The PDK used here is ASAP7 with modified .lib files: the timing, capacitance and power values were changed, while the .lef, .gds and wire RC files are unchanged. All results below are for the modified .lib, and differ from what the original PDK gives.

### src/rtl/serial_addsub_unit_pkg.sv
// Shared types and helpers for the digit-serial add/subtract unit.
//   state_e   : controller states (IDLE, CALC, HOLD)
//   MODE_*    : encoding of the M input
//   cnt_width : width of the digit counter for a given WIDTH/DIGIT pair
package serial_addsub_pkg;

  typedef enum logic [1:0] {
    IDLE = 2'd0,
    CALC = 2'd1,
    HOLD = 2'd2
  } state_e;

  localparam logic MODE_ADD = 1'b0;
  localparam logic MODE_SUB = 1'b1;

  // Digit counter width, never narrower than one bit.
  function automatic int unsigned cnt_width(input int unsigned width,
                                            input int unsigned digit);
    int unsigned w;
    w = $clog2(width / digit);
    return (w < 1) ? 1 : w;
  endfunction

endpackage

### src/rtl/serial_addsub_unit_addsub_digit.sv
// DIGIT-bit ripple-carry adder slice used once per clock by the serial unit.
//   a, b      : digit operands (b already inverted for subtraction)
//   cin       : carry into bit 0
//   s         : digit sum
//   cout      : carry out of the top bit
//   c_msb_in  : carry into the top bit (overflow detection on the last digit)
module addsub_digit #(
  parameter int unsigned DIGIT = 2
) (
  input  logic [DIGIT-1:0] a,
  input  logic [DIGIT-1:0] b,
  input  logic             cin,
  output logic [DIGIT-1:0] s,
  output logic             cout,
  output logic             c_msb_in
);

  always_comb begin
    logic [DIGIT:0] c;
    c    = '0;
    s    = '0;
    c[0] = cin;
    for (int unsigned i = 0; i < DIGIT; i++) begin
      s[i]   = a[i] ^ b[i] ^ c[i];
      c[i+1] = (a[i] & b[i]) | (c[i] & (a[i] ^ b[i]));
    end
    cout     = c[DIGIT];
    c_msb_in = c[DIGIT-1];
  end

endmodule

### src/rtl/serial_addsub_unit.sv
// Digit-serial WIDTH-bit two's-complement adder/subtractor, DIGIT bits/clock.
//   clk, rst            : rising-edge clock, synchronous active-high reset
//   in_valid/in_ready   : operand handshake (A, B, M sampled on accept)
//   A, B, M             : operands, M=0 add, M=1 subtract
//   out_valid/out_ready : result handshake, result held until accepted
//   S, Cout, V, Z, N    : result, carry out (1 = no borrow when subtracting),
//                         signed overflow, zero, negative
module serial_addsub_unit
  import serial_addsub_pkg::*;
#(
  parameter int unsigned WIDTH = 8,
  parameter int unsigned DIGIT = 2
) (
  input  logic             clk,
  input  logic             rst,
  input  logic             in_valid,
  output logic             in_ready,
  input  logic [WIDTH-1:0] A,
  input  logic [WIDTH-1:0] B,
  input  logic             M,
  output logic             out_valid,
  input  logic             out_ready,
  output logic [WIDTH-1:0] S,
  output logic             Cout,
  output logic             V,
  output logic             Z,
  output logic             N
);

  if (WIDTH < 2 || DIGIT < 1 || (WIDTH % DIGIT) != 0) begin : g_param_check
    $error("serial_addsub_unit: WIDTH must be >= 2 and a multiple of DIGIT");
  end

  localparam int unsigned NDIG = WIDTH / DIGIT;
  localparam int unsigned CW   = cnt_width(WIDTH, DIGIT);
  localparam logic [CW-1:0] LAST_DIG = CW'(NDIG - 1);

  state_e            state_q, state_d;
  logic [WIDTH-1:0]  a_q, a_d;
  logic [WIDTH-1:0]  b_q, b_d;
  logic [WIDTH-1:0]  acc_q, acc_d;
  logic              carry_q, carry_d;
  logic [CW-1:0]     cnt_q, cnt_d;
  logic [WIDTH-1:0]  s_q, s_d;
  logic              cout_q, cout_d;
  logic              v_q, v_d;
  logic              z_q, z_d;
  logic              n_q, n_d;

  logic [DIGIT-1:0]  dig_s;
  logic              dig_cout;
  logic              dig_c_msb_in;
  logic [WIDTH-1:0]  acc_shift;

  addsub_digit #(.DIGIT(DIGIT)) u_digit (
    .a        (a_q[DIGIT-1:0]),
    .b        (b_q[DIGIT-1:0]),
    .cin      (carry_q),
    .s        (dig_s),
    .cout     (dig_cout),
    .c_msb_in (dig_c_msb_in)
  );

  // New digit enters at the MSB end; after NDIG shifts the LSB digit has
  // reached bit 0. Written with shifts so DIGIT == WIDTH needs no special case.
  assign acc_shift = (acc_q >> DIGIT) | (WIDTH'(dig_s) << (WIDTH - DIGIT));

  always_comb begin
    state_d = state_q;
    a_d     = a_q;
    b_d     = b_q;
    acc_d   = acc_q;
    carry_d = carry_q;
    cnt_d   = cnt_q;
    s_d     = s_q;
    cout_d  = cout_q;
    v_d     = v_q;
    z_d     = z_q;
    n_d     = n_q;

    case (state_q)
      IDLE: begin
        if (in_valid) begin
          a_d     = A;
          b_d     = (M == MODE_SUB) ? ~B : B;
          carry_d = (M == MODE_SUB);
          cnt_d   = '0;
          state_d = CALC;
        end
      end
      CALC: begin
        a_d     = a_q >> DIGIT;
        b_d     = b_q >> DIGIT;
        acc_d   = acc_shift;
        carry_d = dig_cout;
        cnt_d   = (cnt_q == LAST_DIG) ? '0 : cnt_q + 1'b1;
        if (cnt_q == LAST_DIG) begin
          state_d = HOLD;
          s_d     = acc_shift;
          cout_d  = dig_cout;
          v_d     = dig_cout ^ dig_c_msb_in;
          z_d     = (acc_shift == '0);
          n_d     = acc_shift[WIDTH-1];
        end
      end
      HOLD: begin
        if (out_ready) state_d = IDLE;
      end
      default: state_d = IDLE;
    endcase
  end

  always_ff @(posedge clk) begin
    if (rst) begin
      state_q <= IDLE;
      a_q     <= '0;
      b_q     <= '0;
      acc_q   <= '0;
      carry_q <= 1'b0;
      cnt_q   <= '0;
      s_q     <= '0;
      cout_q  <= 1'b0;
      v_q     <= 1'b0;
      z_q     <= 1'b0;
      n_q     <= 1'b0;
    end else begin
      state_q <= state_d;
      a_q     <= a_d;
      b_q     <= b_d;
      acc_q   <= acc_d;
      carry_q <= carry_d;
      cnt_q   <= cnt_d;
      s_q     <= s_d;
      cout_q  <= cout_d;
      v_q     <= v_d;
      z_q     <= z_d;
      n_q     <= n_d;
    end
  end

  assign in_ready  = (state_q == IDLE);
  assign out_valid = (state_q == HOLD);
  assign S         = s_q;
  assign Cout      = cout_q;
  assign V         = v_q;
  assign Z         = z_q;
  assign N         = n_q;

endmodule

### config.mk
export PLATFORM = asap7
export DESIGN_NAME = serial_addsub_unit
export DESIGN_NICKNAME = d
export VERILOG_FILES = /design/src/rtl/serial_addsub_unit_pkg.sv /design/src/rtl/serial_addsub_unit_addsub_digit.sv /design/src/rtl/serial_addsub_unit.sv
export SDC_FILE = /design/constraint.sdc
export NUM_CORES = 1
export LEC_CHECK = 0
export BUFFER_PORTS_ARGS = -buffer_cell BUFx2_ASAP7_75t_R
export CAP_MARGIN = 5
export CORE_ASPECT_RATIO = 1.5
export CORE_MARGIN = 2
export CORE_UTILIZATION = 35
export CORNER = WC
export CTS_BUF_LIST = BUFx8_ASAP7_75t_R BUFx16f_ASAP7_75t_R
export DETAILED_ROUTE_END_ITERATION = 10
export GPL_TIMING_DRIVEN = 0
export PLACE_DENSITY = 0.61
export SYNTH_ARGS = -nofsm -noshare
export SYNTH_HDL_FRONTEND = slang
export SYNTH_SLANG_ARGS = --single-unit
export WC_NLDM_LIB_FILES = /design/modified/asap7sc7p5t_AO_RVT_SS_nldm_211120.lib /design/modified/asap7sc7p5t_INVBUF_RVT_SS_nldm_220122.lib /design/modified/asap7sc7p5t_OA_RVT_SS_nldm_211120.lib /design/modified/asap7sc7p5t_SIMPLE_RVT_SS_nldm_211120.lib /design/modified/asap7sc7p5t_SEQ_RVT_SS_nldm_220123.lib
### constraint.sdc
# times in ps, capacitances in fF
create_clock -name clk -period 330 [get_ports clk]
set_clock_uncertainty 15 [all_clocks]
set_input_delay 16.5 -clock clk [delete_from_list [all_inputs] [get_ports clk]]
set_output_delay 16.5 -clock clk [all_outputs]
set_load 2 [all_outputs]
### asap7_excerpts/config.mk
# Some lines of asap7/config.mk
# A value set with ?= is a default, which the design's own settings replace.
export DONT_USE_CELLS          = *x1p*_ASAP7* *xp*_ASAP7*
export DONT_USE_CELLS          += SDF* ICG*
export MIN_ROUTING_LAYER       ?= M2
export MIN_CLK_ROUTING_LAYER   ?= M4
export MAX_ROUTING_LAYER       ?= M7
### asap7_excerpts/tech.lef
# Some lines of asap7/lef/asap7_tech_1x_201209.lef
LAYER M1
  TYPE ROUTING ;
  DIRECTION VERTICAL ;
  PITCH 0.036 ;
  WIDTH 0.018 ;
END M1
LAYER M2
  TYPE ROUTING ;
  DIRECTION HORIZONTAL ;
  WIDTH 0.018 ;
  PITCH 0.045 0.036 ;
END M2
LAYER M3
  TYPE ROUTING ;
  DIRECTION VERTICAL ;
  PITCH 0.036 ;
  WIDTH 0.018 ;
END M3
LAYER M4
  TYPE ROUTING ;
  DIRECTION HORIZONTAL ;
  PITCH 0.048 ;
  WIDTH 0.024 ;
END M4
LAYER M5
  TYPE ROUTING ;
  DIRECTION VERTICAL ;
  PITCH 0.048 ;
  WIDTH 0.024 ;
END M5
LAYER M6
  TYPE ROUTING ;
  DIRECTION HORIZONTAL ;
  PITCH 0.064 ;
  WIDTH 0.032 ;
END M6
LAYER M7
  TYPE ROUTING ;
  DIRECTION VERTICAL ;
  PITCH 0.064 ;
  WIDTH 0.032 ;
  TYPE ROUTING ;
  DIRECTION VERTICAL ;
END M7
# Some lines of asap7/lef/asap7sc7p5t_28_R_1x_220121a.lef
SITE asap7sc7p5t
  CLASS CORE ;
  SIZE 0.054 BY 0.270 ;
END asap7sc7p5t
### asap7_excerpts/setRC.tcl
# Some lines of asap7/setRC.tcl
# kohm/um and fF/um, for estimates until the routed wires are extracted.
set_layer_rc -layer M2 -resistance 4.62311E-02 -capacitance 1.84542E-01
set_layer_rc -layer M3 -resistance 3.63251E-02 -capacitance 1.53955E-01
set_layer_rc -layer M4 -resistance 2.03083E-02 -capacitance 1.89434E-01
set_layer_rc -layer M5 -resistance 1.93005E-02 -capacitance 1.71593E-01
set_layer_rc -layer M6 -resistance 1.18619E-02 -capacitance 1.76146E-01
set_layer_rc -layer M7 -resistance 1.25311E-02 -capacitance 1.47030E-01
set_wire_rc -signal -resistance 3.23151E-02 -capacitance 1.73323E-01
set_wire_rc -clock -resistance 5.13971E-02 -capacitance 1.44549E-01
### asap7_excerpts/modified/cells.lib
/* Modified .lib (not the original ASAP7 values) */
/* An excerpt, not the whole library; the values are the modified ones that the flow read. It holds,
   for a selection of cell families, the type with the most instances after synthesis of the first
   run. Some cells of the worst setup path after layout of the first run are included. Delay tables
   are given for some arcs of that path, cut to the rows and columns near its slews and loads. The
   other tables are samples, cut to their first index points. All files have the units and
   conditions of the first. Other cells, attributes and tables are omitted. */
/* /design/modified/asap7sc7p5t_AO_RVT_SS_nldm_211120.lib (modified) */
library (asap7sc7p5t_AO_RVT_SS_nldm_211120) {
  delay_model : table_lookup;
  capacitive_load_unit (1,ff);
  leakage_power_unit : "1pW";
  time_unit : "1ps";
  voltage_unit : "1V";
  input_threshold_pct_fall : 50;
  input_threshold_pct_rise : 50;
  nom_voltage : 0.63;
  output_threshold_pct_fall : 50;
  output_threshold_pct_rise : 50;
  slew_lower_threshold_pct_fall : 10;
  slew_lower_threshold_pct_rise : 10;
  slew_upper_threshold_pct_fall : 90;
  slew_upper_threshold_pct_rise : 90;
  lu_table_template (delay_template_7x7_x1) {
    variable_1 : input_net_transition;
    variable_2 : total_output_net_capacitance;
  }
  cell (AOI221x1_ASAP7_75t_R) {
    area : 0.20412;
    leakage_power () {
      value : 1616.73;
    }
    pin (Y) {
      direction : output;
      function : "(!A1 * !B1 * !C) + (!A1 * !B2 * !C) + (!A2 * !B1 * !C) + (!A2 * !B2 * !C)";
      timing () {
        related_pin : "A1";
        timing_sense : negative_unate;
        timing_type : combinational;
        cell_rise (delay_template_7x7_x1) {
          index_1 ("5, 10, 20");
          index_2 ("0.72, 1.44, 2.88");
          values ( \
            "14.7908, 19.6975, 29.4161", \
            "15.799, 20.7295, 30.4785", \
            "17.3998, 22.3665, 32.1475" \
          );
        }
      }
    }
    pin (A1) {
      direction : input;
      capacitance : 1.19028;
      rise_capacitance : 1.1728;
      fall_capacitance : 1.19028;
    }
    pin (A2) {
      direction : input;
      capacitance : 1.12481;
      rise_capacitance : 1.11915;
      fall_capacitance : 1.12481;
    }
    pin (B1) {
      direction : input;
      capacitance : 1.19209;
      rise_capacitance : 1.18005;
      fall_capacitance : 1.19209;
    }
    pin (B2) {
      direction : input;
      capacitance : 1.13424;
      rise_capacitance : 1.13001;
      fall_capacitance : 1.13424;
    }
    pin (C) {
      direction : input;
      capacitance : 1.1841;
      rise_capacitance : 1.1841;
      fall_capacitance : 1.18164;
    }
  }
}
/* /design/modified/asap7sc7p5t_INVBUF_RVT_SS_nldm_220122.lib (modified) */
library (asap7sc7p5t_INVBUF_RVT_SS_nldm_211120) {
  lu_table_template (delay_template_7x7_x1) {
    variable_1 : input_net_transition;
    variable_2 : total_output_net_capacitance;
  }
  cell (BUFx12f_ASAP7_75t_R) {
    area : 0.26244;
    pin (Y) {
      direction : output;
      function : "A";
      timing () {
        related_pin : "A";
        timing_sense : positive_unate;
        timing_type : combinational;
        cell_rise (delay_template_7x7_x1) {
          index_1 ("5, 10, 20, 40");
          index_2 ("5.76, 11.52, 23.04");
          values ( \
            "19.663, 23.3644, 29.8885", \
            "21.4516, 25.154, 31.6743", \
            "24.8709, 28.5492, 35.0919", \
            "30.973, 34.6853, 41.1869" \
          );
        }
      }
    }
    pin (A) {
      direction : input;
      capacitance : 3.02435;
      rise_capacitance : 3.02435;
      fall_capacitance : 3.023;
    }
  }
  cell (BUFx2_ASAP7_75t_R) {
    area : 0.0729;
    leakage_power () {
      value : 1621.87;
    }
    pin (Y) {
      direction : output;
      function : "A";
    }
    pin (A) {
      direction : input;
      capacitance : 0.704035;
      rise_capacitance : 0.704035;
      fall_capacitance : 0.703861;
    }
  }
  cell (INVx1_ASAP7_75t_R) {
    area : 0.04374;
    leakage_power () {
      value : 834.446;
    }
    pin (Y) {
      direction : output;
      function : "!A";
    }
    pin (A) {
      direction : input;
      capacitance : 0.671369;
      rise_capacitance : 0.671369;
      fall_capacitance : 0.67061;
    }
  }
  cell (INVx4_ASAP7_75t_R) {
    area : 0.08748;
    pin (Y) {
      direction : output;
      function : "!A";
      timing () {
        related_pin : "A";
        timing_sense : negative_unate;
        timing_type : combinational;
        cell_rise (delay_template_7x7_x1) {
          index_1 ("40, 80, 160");
          index_2 ("5.76, 11.52");
          values ( \
            "22.9315, 31.9608", \
            "30.7608, 43.3239", \
            "40.6836, 58.2586" \
          );
        }
      }
    }
    pin (A) {
      direction : input;
      capacitance : 2.51829;
      rise_capacitance : 2.51829;
      fall_capacitance : 2.51607;
    }
  }
}
/* /design/modified/asap7sc7p5t_OA_RVT_SS_nldm_211120.lib (modified) */
library (asap7sc7p5t_OA_RVT_SS_nldm_211120) {
  lu_table_template (delay_template_7x7_x1) {
    variable_1 : input_net_transition;
    variable_2 : total_output_net_capacitance;
  }
  power_lut_template (power_template_7x7_x1) {
    variable_1 : input_transition_time;
    variable_2 : total_output_net_capacitance;
  }
  cell (OA211x2_ASAP7_75t_R) {
    area : 0.11664;
    leakage_power () {
      value : 3950.71;
    }
    pin (Y) {
      direction : output;
      function : "(A1 * B * C) + (A2 * B * C)";
      internal_power () {
        related_pin : "C";
        when : "(!A1 * A2 * B)";
        rise_power (power_template_7x7_x1) {
          index_1 ("5, 10, 20");
          index_2 ("1.44, 2.88");
          values ( \
            "0.151414, 0.155382", \
            "0.150702, 0.154682", \
            "0.149449, 0.153744" \
          );
        }
      }
    }
    pin (A1) {
      direction : input;
      capacitance : 0.610899;
      rise_capacitance : 0.607573;
      fall_capacitance : 0.610899;
    }
    pin (A2) {
      direction : input;
      capacitance : 0.649894;
      rise_capacitance : 0.649894;
      fall_capacitance : 0.649287;
    }
    pin (B) {
      direction : input;
      capacitance : 0.492672;
      rise_capacitance : 0.492672;
      fall_capacitance : 0.485912;
    }
    pin (C) {
      direction : input;
      capacitance : 0.506461;
      rise_capacitance : 0.506461;
      fall_capacitance : 0.497163;
    }
  }
  cell (OA21x2_ASAP7_75t_R) {
    area : 0.10206;
    pin (Y) {
      direction : output;
      function : "(A1 * B) + (A2 * B)";
      timing () {
        related_pin : "A1";
        timing_sense : positive_unate;
        timing_type : combinational;
        cell_rise (delay_template_7x7_x1) {
          index_1 ("10, 20");
          index_2 ("1.44, 2.88, 5.76");
          values ( \
            "20.6235, 24.4001, 30.9848", \
            "22.8675, 26.6261, 33.2158" \
          );
        }
      }
    }
    pin (A1) {
      direction : input;
      capacitance : 0.692557;
      rise_capacitance : 0.686247;
      fall_capacitance : 0.692557;
    }
    pin (A2) {
      direction : input;
      capacitance : 0.732947;
      rise_capacitance : 0.732947;
      fall_capacitance : 0.731896;
    }
    pin (B) {
      direction : input;
      capacitance : 0.717671;
      rise_capacitance : 0.717671;
      fall_capacitance : 0.709488;
    }
  }
}
/* /design/modified/asap7sc7p5t_SIMPLE_RVT_SS_nldm_211120.lib (modified) */
library (asap7sc7p5t_SIMPLE_RVT_SS_nldm_211120) {
  lu_table_template (delay_template_7x7_x1) {
    variable_1 : input_net_transition;
    variable_2 : total_output_net_capacitance;
  }
  power_lut_template (power_template_7x7_x1) {
    variable_1 : input_transition_time;
    variable_2 : total_output_net_capacitance;
  }
  cell (AND2x2_ASAP7_75t_R) {
    area : 0.08748;
    leakage_power () {
      value : 2845.66;
    }
    pin (Y) {
      direction : output;
      function : "(A * B)";
    }
    pin (A) {
      direction : input;
      capacitance : 0.429596;
      rise_capacitance : 0.429596;
      fall_capacitance : 0.419668;
    }
    pin (B) {
      direction : input;
      capacitance : 0.470772;
      rise_capacitance : 0.470292;
      fall_capacitance : 0.470772;
    }
  }
  cell (AND3x1_ASAP7_75t_R) {
    area : 0.08748;
    pin (Y) {
      direction : output;
      function : "(A * B * C)";
      timing () {
        related_pin : "A";
        timing_sense : positive_unate;
        timing_type : combinational;
        cell_rise (delay_template_7x7_x1) {
          index_1 ("5, 10, 20");
          index_2 ("0.72, 1.44");
          values ( \
            "20.3887, 24.0977", \
            "21.1583, 24.8454", \
            "22.9224, 26.6204" \
          );
        }
      }
    }
    pin (A) {
      direction : input;
      capacitance : 0.526721;
      rise_capacitance : 0.525164;
      fall_capacitance : 0.526721;
    }
    pin (B) {
      direction : input;
      capacitance : 0.490688;
      rise_capacitance : 0.490688;
      fall_capacitance : 0.481905;
    }
    pin (C) {
      direction : input;
      capacitance : 0.489929;
      rise_capacitance : 0.489929;
      fall_capacitance : 0.479449;
    }
  }
  cell (AND3x4_ASAP7_75t_R) {
    area : 0.20412;
    pin (Y) {
      direction : output;
      function : "(A * B * C)";
      timing () {
        related_pin : "B";
        timing_sense : positive_unate;
        timing_type : combinational;
        cell_rise (delay_template_7x7_x1) {
          index_1 ("40, 80");
          index_2 ("2.88, 5.76, 11.52");
          values ( \
            "30.5234, 34.6403, 41.5316", \
            "36.0433, 40.2586, 47.2959" \
          );
        }
      }
    }
    pin (A) {
      direction : input;
      capacitance : 0.892465;
      rise_capacitance : 0.892018;
      fall_capacitance : 0.892465;
    }
    pin (B) {
      direction : input;
      capacitance : 0.852134;
      rise_capacitance : 0.852134;
      fall_capacitance : 0.820556;
    }
    pin (C) {
      direction : input;
      capacitance : 0.882721;
      rise_capacitance : 0.882721;
      fall_capacitance : 0.849161;
    }
  }
  cell (FAx1_ASAP7_75t_R) {
    area : 0.20412;
    leakage_power () {
      value : 4943.4;
    }
    pin (CON) {
      direction : output;
      function : "(!A * !B) + (!A * !CI) + (!B * !CI)";
      timing () {
        related_pin : "A";
        timing_sense : negative_unate;
        timing_type : combinational;
        cell_rise (delay_template_7x7_x1) {
          index_1 ("5, 10, 20");
          index_2 ("0.72, 1.44");
          values ( \
            "17.4145, 22.9855", \
            "18.4317, 24.0198", \
            "20.2285, 25.8365" \
          );
        }
      }
    }
    pin (SN) {
      direction : output;
      function : "(A * B * !CI) + (A * !B * CI) + (!A * B * CI) + (!A * !B * !CI)";
    }
    pin (A) {
      direction : input;
      capacitance : 2.43806;
      rise_capacitance : 2.43806;
      fall_capacitance : 2.43327;
    }
    pin (B) {
      direction : input;
      capacitance : 2.66767;
      rise_capacitance : 2.66619;
      fall_capacitance : 2.66767;
    }
    pin (CI) {
      direction : input;
      capacitance : 2.02434;
      rise_capacitance : 2.01767;
      fall_capacitance : 2.02434;
    }
  }
  cell (NAND2x1_ASAP7_75t_R) {
    area : 0.08748;
    leakage_power () {
      value : 907.711;
    }
    pin (Y) {
      direction : output;
      function : "(!A) + (!B)";
      timing () {
        related_pin : "A";
        timing_sense : negative_unate;
        timing_type : combinational;
        cell_rise (delay_template_7x7_x1) {
          index_1 ("5, 10, 20");
          index_2 ("0.72, 1.44, 2.88");
          values ( \
            "12.077, 15.9064, 23.4039", \
            "13.4035, 17.2658, 24.7945", \
            "16.2578, 20.0966, 27.6255" \
          );
        }
      }
      internal_power () {
        related_pin : "B";
        rise_power (power_template_7x7_x1) {
          index_1 ("5, 10, 20");
          index_2 ("0.72, 1.44");
          values ( \
            "0.122319, 0.126145", \
            "0.117295, 0.122086", \
            "0.113394, 0.115978" \
          );
        }
      }
    }
    pin (A) {
      direction : input;
      capacitance : 1.28561;
      rise_capacitance : 1.28561;
      fall_capacitance : 1.24046;
    }
    pin (B) {
      direction : input;
      capacitance : 1.28498;
      rise_capacitance : 1.28485;
      fall_capacitance : 1.28498;
    }
  }
  cell (NOR2x1_ASAP7_75t_R) {
    area : 0.08748;
    leakage_power () {
      value : 1785.34;
    }
    pin (Y) {
      direction : output;
      function : "(!A * !B)";
      timing () {
        related_pin : "A";
        timing_sense : negative_unate;
        timing_type : combinational;
        cell_rise (delay_template_7x7_x1) {
          index_1 ("5, 10, 20");
          index_2 ("0.72, 1.44");
          values ( \
            "7.1118, 9.48335", \
            "7.94417, 10.3333", \
            "9.38512, 11.7921" \
          );
        }
      }
    }
    pin (A) {
      direction : input;
      capacitance : 0.902597;
      rise_capacitance : 0.876568;
      fall_capacitance : 0.902597;
    }
    pin (B) {
      direction : input;
      capacitance : 0.917428;
      rise_capacitance : 0.917428;
      fall_capacitance : 0.915774;
    }
  }
  cell (OR4x1_ASAP7_75t_R) {
    area : 0.10206;
    leakage_power () {
      value : 1311.85;
    }
    pin (Y) {
      direction : output;
      function : "(A) + (B) + (C) + (D)";
      timing () {
        related_pin : "A";
        timing_sense : positive_unate;
        timing_type : combinational;
        cell_rise (delay_template_7x7_x1) {
          index_1 ("5, 10, 20");
          index_2 ("0.72, 1.44");
          values ( \
            "10.2466, 12.8404", \
            "11.2427, 13.837", \
            "13.1221, 15.7218" \
          );
        }
      }
    }
    pin (A) {
      direction : input;
      capacitance : 0.675865;
      rise_capacitance : 0.675865;
      fall_capacitance : 0.672427;
    }
    pin (B) {
      direction : input;
      capacitance : 0.622054;
      rise_capacitance : 0.614247;
      fall_capacitance : 0.622054;
    }
    pin (C) {
      direction : input;
      capacitance : 0.617141;
      rise_capacitance : 0.607495;
      fall_capacitance : 0.617141;
    }
    pin (D) {
      direction : input;
      capacitance : 0.640434;
      rise_capacitance : 0.628655;
      fall_capacitance : 0.640434;
    }
  }
  cell (XOR2x2_ASAP7_75t_R) {
    area : 0.16038;
    leakage_power () {
      value : 2699.05;
    }
    pin (Y) {
      direction : output;
      function : "(A * !B) + (!A * B)";
      timing () {
        related_pin : "A";
        timing_sense : positive_unate;
        timing_type : combinational;
        when : "!B";
        cell_rise (delay_template_7x7_x1) {
          index_1 ("5, 10");
          index_2 ("1.44, 2.88, 5.76");
          values ( \
            "20.4099, 24.1823, 30.6822", \
            "21.3098, 25.0742, 31.5695" \
          );
        }
      }
    }
    pin (A) {
      direction : input;
      capacitance : 1.18616;
      rise_capacitance : 1.09691;
      fall_capacitance : 1.18616;
    }
    pin (B) {
      direction : input;
      capacitance : 1.26162;
      rise_capacitance : 1.26162;
      fall_capacitance : 1.25041;
    }
  }
}
/* /design/modified/asap7sc7p5t_SEQ_RVT_SS_nldm_220123.lib (modified) */
library (asap7sc7p5t_SEQ_RVT_SS_nldm_220123) {
  lu_table_template (delay_template_7x7) {
    variable_1 : input_net_transition;
    variable_2 : total_output_net_capacitance;
  }
  power_lut_template (passive_power_template_7x1) {
    variable_1 : input_transition_time;
  }
  cell (DFFHQNx1_ASAP7_75t_R) {
    area : 0.2916;
    leakage_power () {
      value : 4848.29;
    }
    pin (QN) {
      direction : output;
      function : "IQN";
    }
    pin (CLK) {
      direction : input;
      capacitance : 0.576163;
      rise_capacitance : 0.576071;
      fall_capacitance : 0.576163;
      internal_power () {
        when : "(!D * !QN)";
        fall_power (passive_power_template_7x1) {
          index_1 ("5, 10, 20");
          values ( \
            "0.293346, 0.291979, 0.289316" \
          );
        }
      }
    }
    pin (D) {
      direction : input;
      capacitance : 0.676897;
      rise_capacitance : 0.676897;
      fall_capacitance : 0.669068;
    }
    ff (IQN,IQNN) {
      clocked_on : "CLK";
      next_state : "!D";
    }
  }
  cell (DFFHQNx2_ASAP7_75t_R) {
    area : 0.30618;
    pin (QN) {
      direction : output;
      function : "IQN";
      timing () {
        related_pin : "CLK";
        timing_sense : non_unate;
        timing_type : rising_edge;
        cell_fall (delay_template_7x7) {
          index_1 ("20, 40");
          index_2 ("2.88, 5.76, 11.52");
          values ( \
            "91.2437, 104.406, 123.208", \
            "97.3838, 110.542, 129.349" \
          );
        }
      }
    }
    pin (CLK) {
      direction : input;
      capacitance : 0.578139;
      rise_capacitance : 0.578139;
      fall_capacitance : 0.576113;
    }
    pin (D) {
      direction : input;
      capacitance : 0.677353;
      rise_capacitance : 0.677353;
      fall_capacitance : 0.669591;
    }
    ff (IQN,IQNN) {
      clocked_on : "CLK";
      next_state : "!D";
    }
  }
}
The following results are with the modified .lib, not the original.
# Word level (Yosys, flattened, before mapping)

Index checks and enable logic that the tools add are counted.
Widths: inputs -> output; s select.

Add/sub/neg operators: 1
Equality and inequality tests: 6
Muxes and demuxes: 14
Bitwise logic cells: 13
Reduce and logical (&&, ||, !) cells: 6

Operators with widths:

| cell                | number |
|---|---|
| $pmux 8 s2          | 2 |
| $mux 8              | 3 |
| $mux 2              | 5 |
| $logic_not 8->1     | 1 |
| $not 8->8           | 1 |
| $or 6x8->8          | 1 |
| $pmux 2 s3          | 1 |
| $xor 1x1->1         | 5 |
| $and 1x1->1         | 4 |
| $eq 2x2->1 const B  | 2 |
| $ne 2x2->1 const B  | 2 |
| $pmux 2 s2          | 1 |
| $reduce_and 2->1    | 2 |
| $reduce_and 3->1    | 1 |
| $add 2x1->2 const B | 1 |
| $eq 2x1->1 const B  | 1 |
| $logic_not 2->1     | 1 |
| $ne 2x1->1 const B  | 1 |
| $or 1x1->1          | 2 |
| $pmux 1 s2          | 1 |
| $reduce_bool 2->1   | 1 |
| $mux 1              | 1 |

Register bits: 41
Input bits: 21
Output and inout bits: 14
Word-level logic and storage cells: 51

# Logic depth before layout (Yosys ltp)

Gate-level depths: netlist of the first run.

Depth in word-level cells: 6
Gate-level depth with buffers: 7
Depth with buffers taken out: 7

# Hierarchy

From an unflattened synthesis of the first run, not the netlist that was laid out.

Cell total of the unflattened synthesis: 195
Area, all modules: 26.783 um^2

By module, submodules not included:

| module             | instances | cells each | area each (um^2) | sequential area each (um^2) |
|---|---|---|---|---|
| serial_addsub_unit | 1         | 189        | 26.084           | 11.081 |
| addsub_digit       | 1         | 6          | 0.700            | 0.000 |

# Worst setup path before layout of the first run

Ideal clock, no wire load.

Kind: register to register
Start point: register a_q[0]
End point: register z_q, in the netlist Z
Library setup time: 24.2 ps
Arrival time: 272.7 ps
Required time: 290.8 ps
Setup slack: 18.1 ps
Stages on the path, launching flop included: 8
Path buffers: 0
Period minus slack after synthesis: 311.9 ps
Path through: DFFHQNx1 -> INVx1 -> FAx1 -> INVx1 -> FAx1 -> AND4x1 -> AND3x1 -> OA21x2

Cells in the longest elaborated chain, start to end: 6
Elaborated cells on any way between the ends: 8
Those cells by class: 7 x bitwise; 1 x reduce/logical

RTL lines:

| item                   | RTL line                                                                     | text |
|---|---|---|
| start, declared        | serial_addsub_unit.sv:39                                                     | `logic [WIDTH-1:0] a_q, a_d;` |
| start signal, assigned | serial_addsub_unit.sv:116                                                    | `a_q <= '0;` |
| start signal, assigned | serial_addsub_unit.sv:128                                                    | `a_q <= a_d;` |
| $xor 1x1->1            | serial_addsub_unit_addsub_digit.sv:24, serial_addsub_unit_addsub_digit.sv:25 |  |
| $and 1x1->1            | serial_addsub_unit_addsub_digit.sv:25                                        | `c[i+1] = (a[i] & b[i]) \| (c[i] & (a[i] ^ b[i]));` |
| $or 1x1->1             | serial_addsub_unit_addsub_digit.sv:25                                        |  |
| $xor 1x1->1            | serial_addsub_unit_addsub_digit.sv:24                                        | `s[i] = a[i] ^ b[i] ^ c[i];` |
| $or 6x8->8 *           | serial_addsub_unit.sv:66                                                     | `assign acc_shift = (acc_q >> DIGIT) \| (WIDTH'(dig_s) << (WIDTH - DIGIT));` |
| $logic_not 8->1 *      | serial_addsub_unit.sv:102                                                    | `z_d = (acc_shift == '0);` |
| end signal, assigned   | serial_addsub_unit.sv:136                                                    | `z_q <= z_d;` |
| end, declared          | serial_addsub_unit.sv:47                                                     | `logic z_q, z_d;` |

Mark *: on every way between the ends. The rest lies on a longest branch, timed or not.
A chain may end at the register's enable or synchronous reset.

# Worst setup path after layout of the first run

Start point: register state_q[0]
End point: register z_q, in the netlist Z

Cells in the longest elaborated chain, start to end: 2

RTL lines:

| item                       | RTL line                  | text |
|---|---|---|
| start, declared            | serial_addsub_unit.sv:38  | `state_e state_q, state_d;` |
| start signal, assigned     | serial_addsub_unit.sv:127 | `state_q <= state_d;` |
| $eq 2x1->1                 | serial_addsub_unit.sv:81  | `case (state_q)` |
| $reduce_and 2->1 (no line) | n/a                       |  |

Every way passes these cells.

# Use of the excerpt's cells after synthesis of the first run

Cells by type:

| cell             | number | area of all instances (um^2) |
|---|---|---|
| DFFHQNx1         | 38     | 11.081 |
| INVx1            | 35     | 1.531 |
| NAND2x1          | 20     | 1.750 |
| OA211x2          | 18     | 2.100 |
| OA21x2           | 10     | 1.021 |
| XOR2x2           | 8      | 1.283 |
| AOI221x1         | 7      | 1.429 |
| AND2x2           | 6      | 0.525 |
| NOR2x1           | 6      | 0.525 |
| BUFx2            | 5      | 0.364 |
| BUFx12f          | 2      | 0.525 |
| FAx1             | 2      | 0.408 |
| OR4x1            | 2      | 0.204 |
| AND3x1           | 2      | 0.175 |
| AND3x4           | 1      | 0.204 |
| INVx4            | 1      | 0.087 |
| other types (15) | 29     | 3.601 |
| total            | 192    | 26.813 |

# Cell delays on the worst setup path of the routed design of the first run

With extracted wires. A load is pins plus wire; the timer also models wire resistance, so a delay can differ from the table's value at that load.

Kind: register to register
Clock arrival at the launching flip-flop: 66.6 ps

Arc by arc:

| cell     | arc       | edges        | wire delay to the input (ps) | slew at the input (ps) | output load (fF) | cell delay (ps) | output arrival (ps) |
|---|---|---|---|---|---|---|---|
| DFFHQNx2 | CLK to QN | rise to fall | 0.0                          | 24.7                   | 7.79             | 112.2           | 178.8 |
| INVx4    | A to Y    | fall to rise | 0.7                          | 68.2                   | 10.95            | 38.4            | 217.9 |
| AND3x4   | B to Y    | rise to rise | 0.6                          | 50.5                   | 3.09             | 32.2            | 250.7 |
| BUFx12f  | A to Y    | rise to rise | 0.2                          | 14.8                   | 16.05            | 27.5            | 278.4 |
| BUFx12f  | A to Y    | rise to rise | 4.6                          | 30.3                   | 7.70             | 28.8            | 311.8 |
| AND3x1   | A to Y    | rise to rise | 1.4                          | 16.7                   | 0.92             | 23.3            | 336.6 |
| OA21x2   | A1 to Y   | rise to rise | 0.1                          | 14.3                   | 0.71             | 19.6            | 356.3 |

Arrival time: 356.4 ps
Required time: 367.5 ps
Setup slack: 11.1 ps

The following results are with the modified .lib, not the original.
==> flow_summary.ini, run 1 <==
[clocking]
clock_latency_ps = 67
max-clock-path-buffers = 2
cts_buffers = 5
clock_sinks = 38
htreeDepth = 2
root_buffer = BUFx8
cts_tree = built
clk_pin_slew_ps = 25

[grt]
grt-busiest-layer = M3
m2_usage = 0.0711
overflow = 0
grt_pass1_vias = 1786
gr-usage-m4 = 0.0187
m3_usage = 0.0788
track_usage = 0.0383
grt_max_degree = 13
grt_pass1_wl_um = 812

[finish]
drive_gt1_frac = 0.536
mostFrequentLayoutCells = BUFx2 (70), DFFHQNx1 (37), INVx1 (32)
fillers = 385
diodes = 0
area_growth_pct = 30.5
seqCellArea_um2 = 11.1
final_common_cell = BUFx2
multi_input_area_um2 = 12.7
instances_no_fill = 343
fin_nets = 287
stdcell_area_um2 = 35.0

[routing]
drt-vias-per-instance = 5.38
drc = 0
via_count = 1844
ant_nets = 0
wl_per_cell_um = 1.45
dr.first_iter.drc_count = 34
routed_wl_um = 496
firstDrtPassIters = 3

[sta]
layout_worst_path_cycle_share = 0.966
final_hold_viol_count = 0
fmaxAchievable_ghz = 3.14
worst_pin_slew_ps = 90.6
fin_crit_ps = 319
slew_headroom = 0.717
slew_violations = 0
rsz0062_at_grt = no
setup_viol = 0

[worst_setup_path]
cp.arrival_ps = 356
critical_path_class = reg2reg
required_ps = 367
critPathLaunchType = register
cp-end-kind = register
crit_fanout = 10

[pwr]
design_power_total_uw = 223
p_leak_nw = 516
vdd_drop_max_mv = 2.60
powerDensity_nw_per_um2 = 6370

[synthesis]
synthAdderAreaFrac = 0.0152
synth_xor_xnor_area_share = 0.0538
avgSynthCellArea_um2 = 0.140
synth_seq_cells = 38
synthCells = 192
ys_seq_area_frac = 0.413
yosys.area_share.simple = 0.152
ys_types = 31
syn-cell-area_um2 = 26.8
synth_ff_type = DFFHQNx1
synthArstFlopShare = 0
synth_nets = 215
synth_compound_area_frac = 0.252
synth_comb_area_leader = compound AO/OA/AOI/OAI gates
synth_warnings = 1

[floorplanning]
row_count = 39
coreArea_um2 = 74.5
pin_count = 35
start_util = 0.360
die_h_um = 14.7
die_area_um2 = 164
fp.dieW_um = 11.1

[job]
max_cap_violations = 0

[place]
dp_hpwl_um = 384
port_buffers = 33
place_area_um2 = 31.5
place_inst = 303
routabilityCongestion = 0.516

[worst_hold_path]
worstHoldPathType = in2reg

[run_status]
status = finished, final reports clean
[cell type report]
cell class                      count  share of cell area
Timing Repair Buffer               65               0.135
Buffer                             12              0.0413
Clock inverter                      3             0.00667
Multi-Input combinational cell    106               0.362
Inverter                           36              0.0475
Tap cell                           78              0.0650
Sequential cell                    38               0.317
Clock buffer                        5              0.0250
[flip-flops by register name, summed over array words and instances, names as in the netlist]
name     cells
carry_q      1
b_q          8
a_q          8
acc_q        6
state_q      2
cnt_q        2
V            1
S            8
Cout         1
Z            1
[synthesized netlist by cell type (2+ instances only)]
library cell / instances / area, um^2
BUFx4f: 2 / 0.233
BUFx12f: 2 / 0.525
AO21x1: 5 / 0.437
BUFx3: 2 / 0.175
AND2x2: 6 / 0.525
AO32x1: 2 / 0.233
OA211x2: 18 / 2.10
XOR2x2: 8 / 1.28
FAx1: 2 / 0.408
OA22x2: 2 / 0.292
NAND2x1: 20 / 1.75
INVx1: 35 / 1.53
DFFHQNx1: 38 / 11.1
OR3x1: 2 / 0.175
BUFx2: 5 / 0.365
OA21x2: 10 / 1.02
NOR2x1: 6 / 0.525
AO222x2: 5 / 0.875
AOI221x1: 7 / 1.43
AND4x1: 2 / 0.204
AND3x1: 2 / 0.175
OR4x1: 2 / 0.204
[worst max-delay path, cell delays in order (launching register included)]
cell and delay, ps:
DFFHQNx2 112, INVx4 38, AND3x4 32, BUFx12f 27
BUFx12f 29, AND3x1 23, OA21x2 20
[metrics by stage]
stage	hold slack, ps	setup TNS [ps]	util	setup slack (ps)
after floorplan	-3.14	0	-	18.1
after global placement	32.0	-1.13	0.423	-1.13
after detailed placement	32.2	-3.44	0.423	-3.44
after CTS	0.755	0	0.465	2.90
after global routing	0.571	0	0.470	0.795
final	1.17	0	0.470	11.1
[where the power goes]
| group | internal, mW | switching (mW) |
|---|---|---|
| clock | 0.0410 | 0.0474 |
| combinational | 0.0258 | 0.0269 |
| sequential | 0.0756 | 0.00582 |
| total | 0.142 | 0.0802 |
[timing repair]
| action | 4_1_cts | 5_1_grt |
|---|---|---|
| endpoints found under the setup margin | 2 | 3 |
| hold buffers | 26 | 0 |
| setup buffers | 2 | 4 |
| gates resized for setup | 0 | 4 |
| pin swaps | 0 | 2 |
| endpoints found under the hold margin | 17 | 0 |
[cells by family after synthesis]
group,Yosys count
flip-flops,38
XOR/XNOR,9
adder cells (fa/ha/maj),2
AND/OR/NAND/NOR,43
AO/OA/AOI/OAI,52
buffers and inverters,48
[metal layers]
| metal | vias to the layer above | wire (um) |
|---|---|---|
| M1 | 787 | - |
| M2 | 972 | 178 |
| M3 | 61 | 249 |
| M4 | 24 | 37 |
| M5 | 0 | 30 |
| M6 | 0 | 0 |
| M7 | - | 0 |
[final timing paths]
| kind | cells past startpoint | startpoint | slack (ps) | end |
|---|---|---|---|---|
| min reg2reg | 2 | a_q[6] | 62 | a_q[6] |
| min | 5 | out_ready | 1 | state_q[1] |
| max reg2reg | 6 | state_q[0] | 11 | Z |
| max | 6 | state_q[0] | 11 | Z |
Power figures use the tool's default switching activity.
==> run 2: changes to the inputs <==
--- a/config.mk
+++ b/config.mk
@@ -8,13 +8,13 @@
 export BUFFER_PORTS_ARGS = -buffer_cell BUFx2_ASAP7_75t_R
 export CAP_MARGIN = 5
 export CORE_ASPECT_RATIO = 1.5
-export CORE_MARGIN = 2
 export CORE_UTILIZATION = 35
 export CORNER = WC
 export CTS_BUF_LIST = BUFx8_ASAP7_75t_R BUFx16f_ASAP7_75t_R
 export DETAILED_ROUTE_END_ITERATION = 10
 export GPL_TIMING_DRIVEN = 0
 export PLACE_DENSITY = 0.61
+export SLEW_MARGIN = 30
 export SYNTH_ARGS = -nofsm -noshare
 export SYNTH_HDL_FRONTEND = slang
 export SYNTH_SLANG_ARGS = --single-unit
==> constraint.sdc (replaced) <==
# times in ps, capacitances in fF
create_clock -name clk -period 339 [get_ports clk]
set_clock_uncertainty 15 [all_clocks]
set_input_delay 16.95 -clock clk [delete_from_list [all_inputs] [get_ports clk]]
set_output_delay 16.95 -clock clk [all_outputs]
set_load 2 [all_outputs]
The following results are with the modified .lib, not the original.
==> run 2 against run 1 <==
Effect of this change: design area is 0.71% lower; largest cell class unchanged; critical path type unchanged; global-route usage is 1.4 points higher; count of clock-buffer cells in the layout stayed put; wire length is 6.7% lower; via count is 0.60% lower; maximum frequency is 2.1% lower; register-to-register slack better by 2 ps; sequential share of layout area is 0.18 points higher; critical endpoint unchanged; critical path depth stayed put; flip-flop and latch count stayed put; core utilization is 0.33 points lower.
==> flow_summary.ini, run 2 (same netlist as run 1, synthesis figures left out) <==
[run_status]
status = finished, final reports clean

[grt]
grt_pass1_wl_um = 796
overflow = 0
grt_pass1_vias = 1893
track_usage = 0.0525
grt_max_degree = 13

[floorplanning]
die_h_um = 12.7
die_area_um2 = 116
start_util = 0.360
fp.dieW_um = 9.15
pin_count = 35
row_count = 39
coreArea_um2 = 74.5

[finish]
stdcell_area_um2 = 34.7
final_common_cell = BUFx2
postLayoutCoreUtil = 0.466
fillers = 394
mostFrequentLayoutCells = BUFx2 (67), DFFHQNx1 (38), INVx1 (35)
seqCellArea_um2 = 11.1
area_growth_pct = 29.6
diodes = 0
drive_gt1_frac = 0.515
multi_input_area_um2 = 12.7
fin_nets = 284

[pwr]
power.internal_uw = 138
vdd_drop_max_mv = 1.76
p_sw_uw = 78.1
p_leak_nw = 511
seqPwrFrac = 0.365
swShare = 0.361
combPwrFrac = 0.235
clkPwrFrac = 0.399
powerDensity_nw_per_um2 = 6240

[clocking]
htreeDepth = 2
clock_latency_ps = 68
cts_buffers = 5
cts_tree = built
max-clock-path-buffers = 2
clock_sinks = 38
root_buffer = BUFx8
clk_pin_slew_ps = 26

[routing]
ant_nets = 0
drc = 0
dr.first_iter.drc_count = 38
via_count = 1833
drt-vias-per-instance = 5.39
routed_wl_um = 463
wl_per_cell_um = 1.36
firstDrtPassIters = 3

[worst_setup_path]
critical_path.cell_chain = INVx4, AND3x4, BUFx12f, BUFx12f, AND3x1, OA21x2
required_ps = 376
crit_fanout = 10
worst-path-buf-inv = 3
reg2regPathDepth = 6
critPathSlowestCell = DFFHQNx1
timing.rr.end = Z
cp.arrival_ps = 363
critical_path_class = reg2reg
cp-end-kind = register
crit_family = flip-flops
rrSetupSlack_ps = 13
cp_common_cell = BUFx12f
reg2reg_from = state_q[0]
critPathLaunchType = register
max_stage_delay_ps = 114

[worst_hold_path]
min_from = out_ready
holdPathEnd = state_q[1]
worstHoldPathType = in2reg
min_path_cells = 5

[place]
dp_hpwl_um = 341
place_area_um2 = 31.5
routabilityCongestion = 0.508
port_buffers = 33

[sta]
slew_headroom = 0.631
tns_ps = 0
slew_violations = 0
rsz0062_at_grt = no
worst_pin_slew_ps = 118
final_hold_viol_count = 0
fin_crit_ps = 326
setup_viol = 0
layout_worst_path_cycle_share = 0.961
fmaxAchievable_ghz = 3.07

[job]
max_cap_violations = 0
## run 2: cell types whose count changed in the layout (fill, tap and decap cells not counted), sizes merged
cell / delta
BUF: -3
## run 2: area by class of cell
| type | count | share of cell area |
|---|---|---|
| Multi-Input combinational cell | 106 | 0.365 |
| Buffer | 12 | 0.0424 |
| Tap cell | 78 | 0.0655 |
| Clock buffer | 5 | 0.0252 |
| Timing Repair Buffer | 62 | 0.130 |
| Clock inverter | 3 | 0.00671 |
| Inverter | 36 | 0.0466 |
| Sequential cell | 38 | 0.319 |
## run 2: how the worst max path moves through the flow
| stage | slack, ps | from | to | depth (start not counted) |
|---|---|---|---|---|
| after global routing | 3 | a_q[0] | Z | 7 |
| after global placement | 7 | a_q[0] | Z | 7 |
| after floorplan | 27 | a_q[0] | Z | 7 |
| after CTS | 3 | state_q[1] | out_valid | 4 |
| final | 13 | state_q[0] | Z | 6 |
| after detailed placement | 9 | a_q[0] | Z | 7 |
## run 2: power groups by stage
stage	logic, mW	registers [mW]	clock network (mW)
4_1_cts	0.0506	0.0794	0.0873
3_3_place_gp	0.0463	0.0816	0
5_1_grt	0.0537	0.0796	0.0907
6_report	0.0510	0.0792	0.0865
3_5_place_dp	0.0465	0.0816	0
2_1_floorplan	0.0387	0.0810	0
## run 2: per-stage QoR
step	hold WS [ps]	total power [mW]	worst slack (ps)	std cells
detailed placement	32.6	0.128	8.73	303
CTS	1.14	0.217	2.98	337
floorplan	-2.69	0.120	27.1	192
global route	1.03	0.224	2.75	340
finish	0.876	0.217	13.1	340
global placement	32.4	0.128	7.46	303
## run 2: tightest hold or removal path: cells and delay by family
kind	cells	cell delay (ps)
buffers and inverters	3	62
AO/OA/AOI/OAI	1	9
AND/OR/NAND/NOR	1	14
## run 2: layer usage
layer / share of wire / track usage / routed length [um]
M7: 0 / 0 / 0
M6: 0 / 0 / 0
M5: 0.035 / 0.0211 / 16
M4: 0.052 / 0.0210 / 24
M3: 0.54 / 0.112 / 248
M2: 0.38 / 0.101 / 174
## run 2: what timing repair did
item | CTS | global route
resized for setup | 0 | 2
setup buffers | 0 | 3
endpoints found under the hold margin | 17 | 0
endpoints found under the setup margin | 0 | 4
hold buffers | 26 | 0
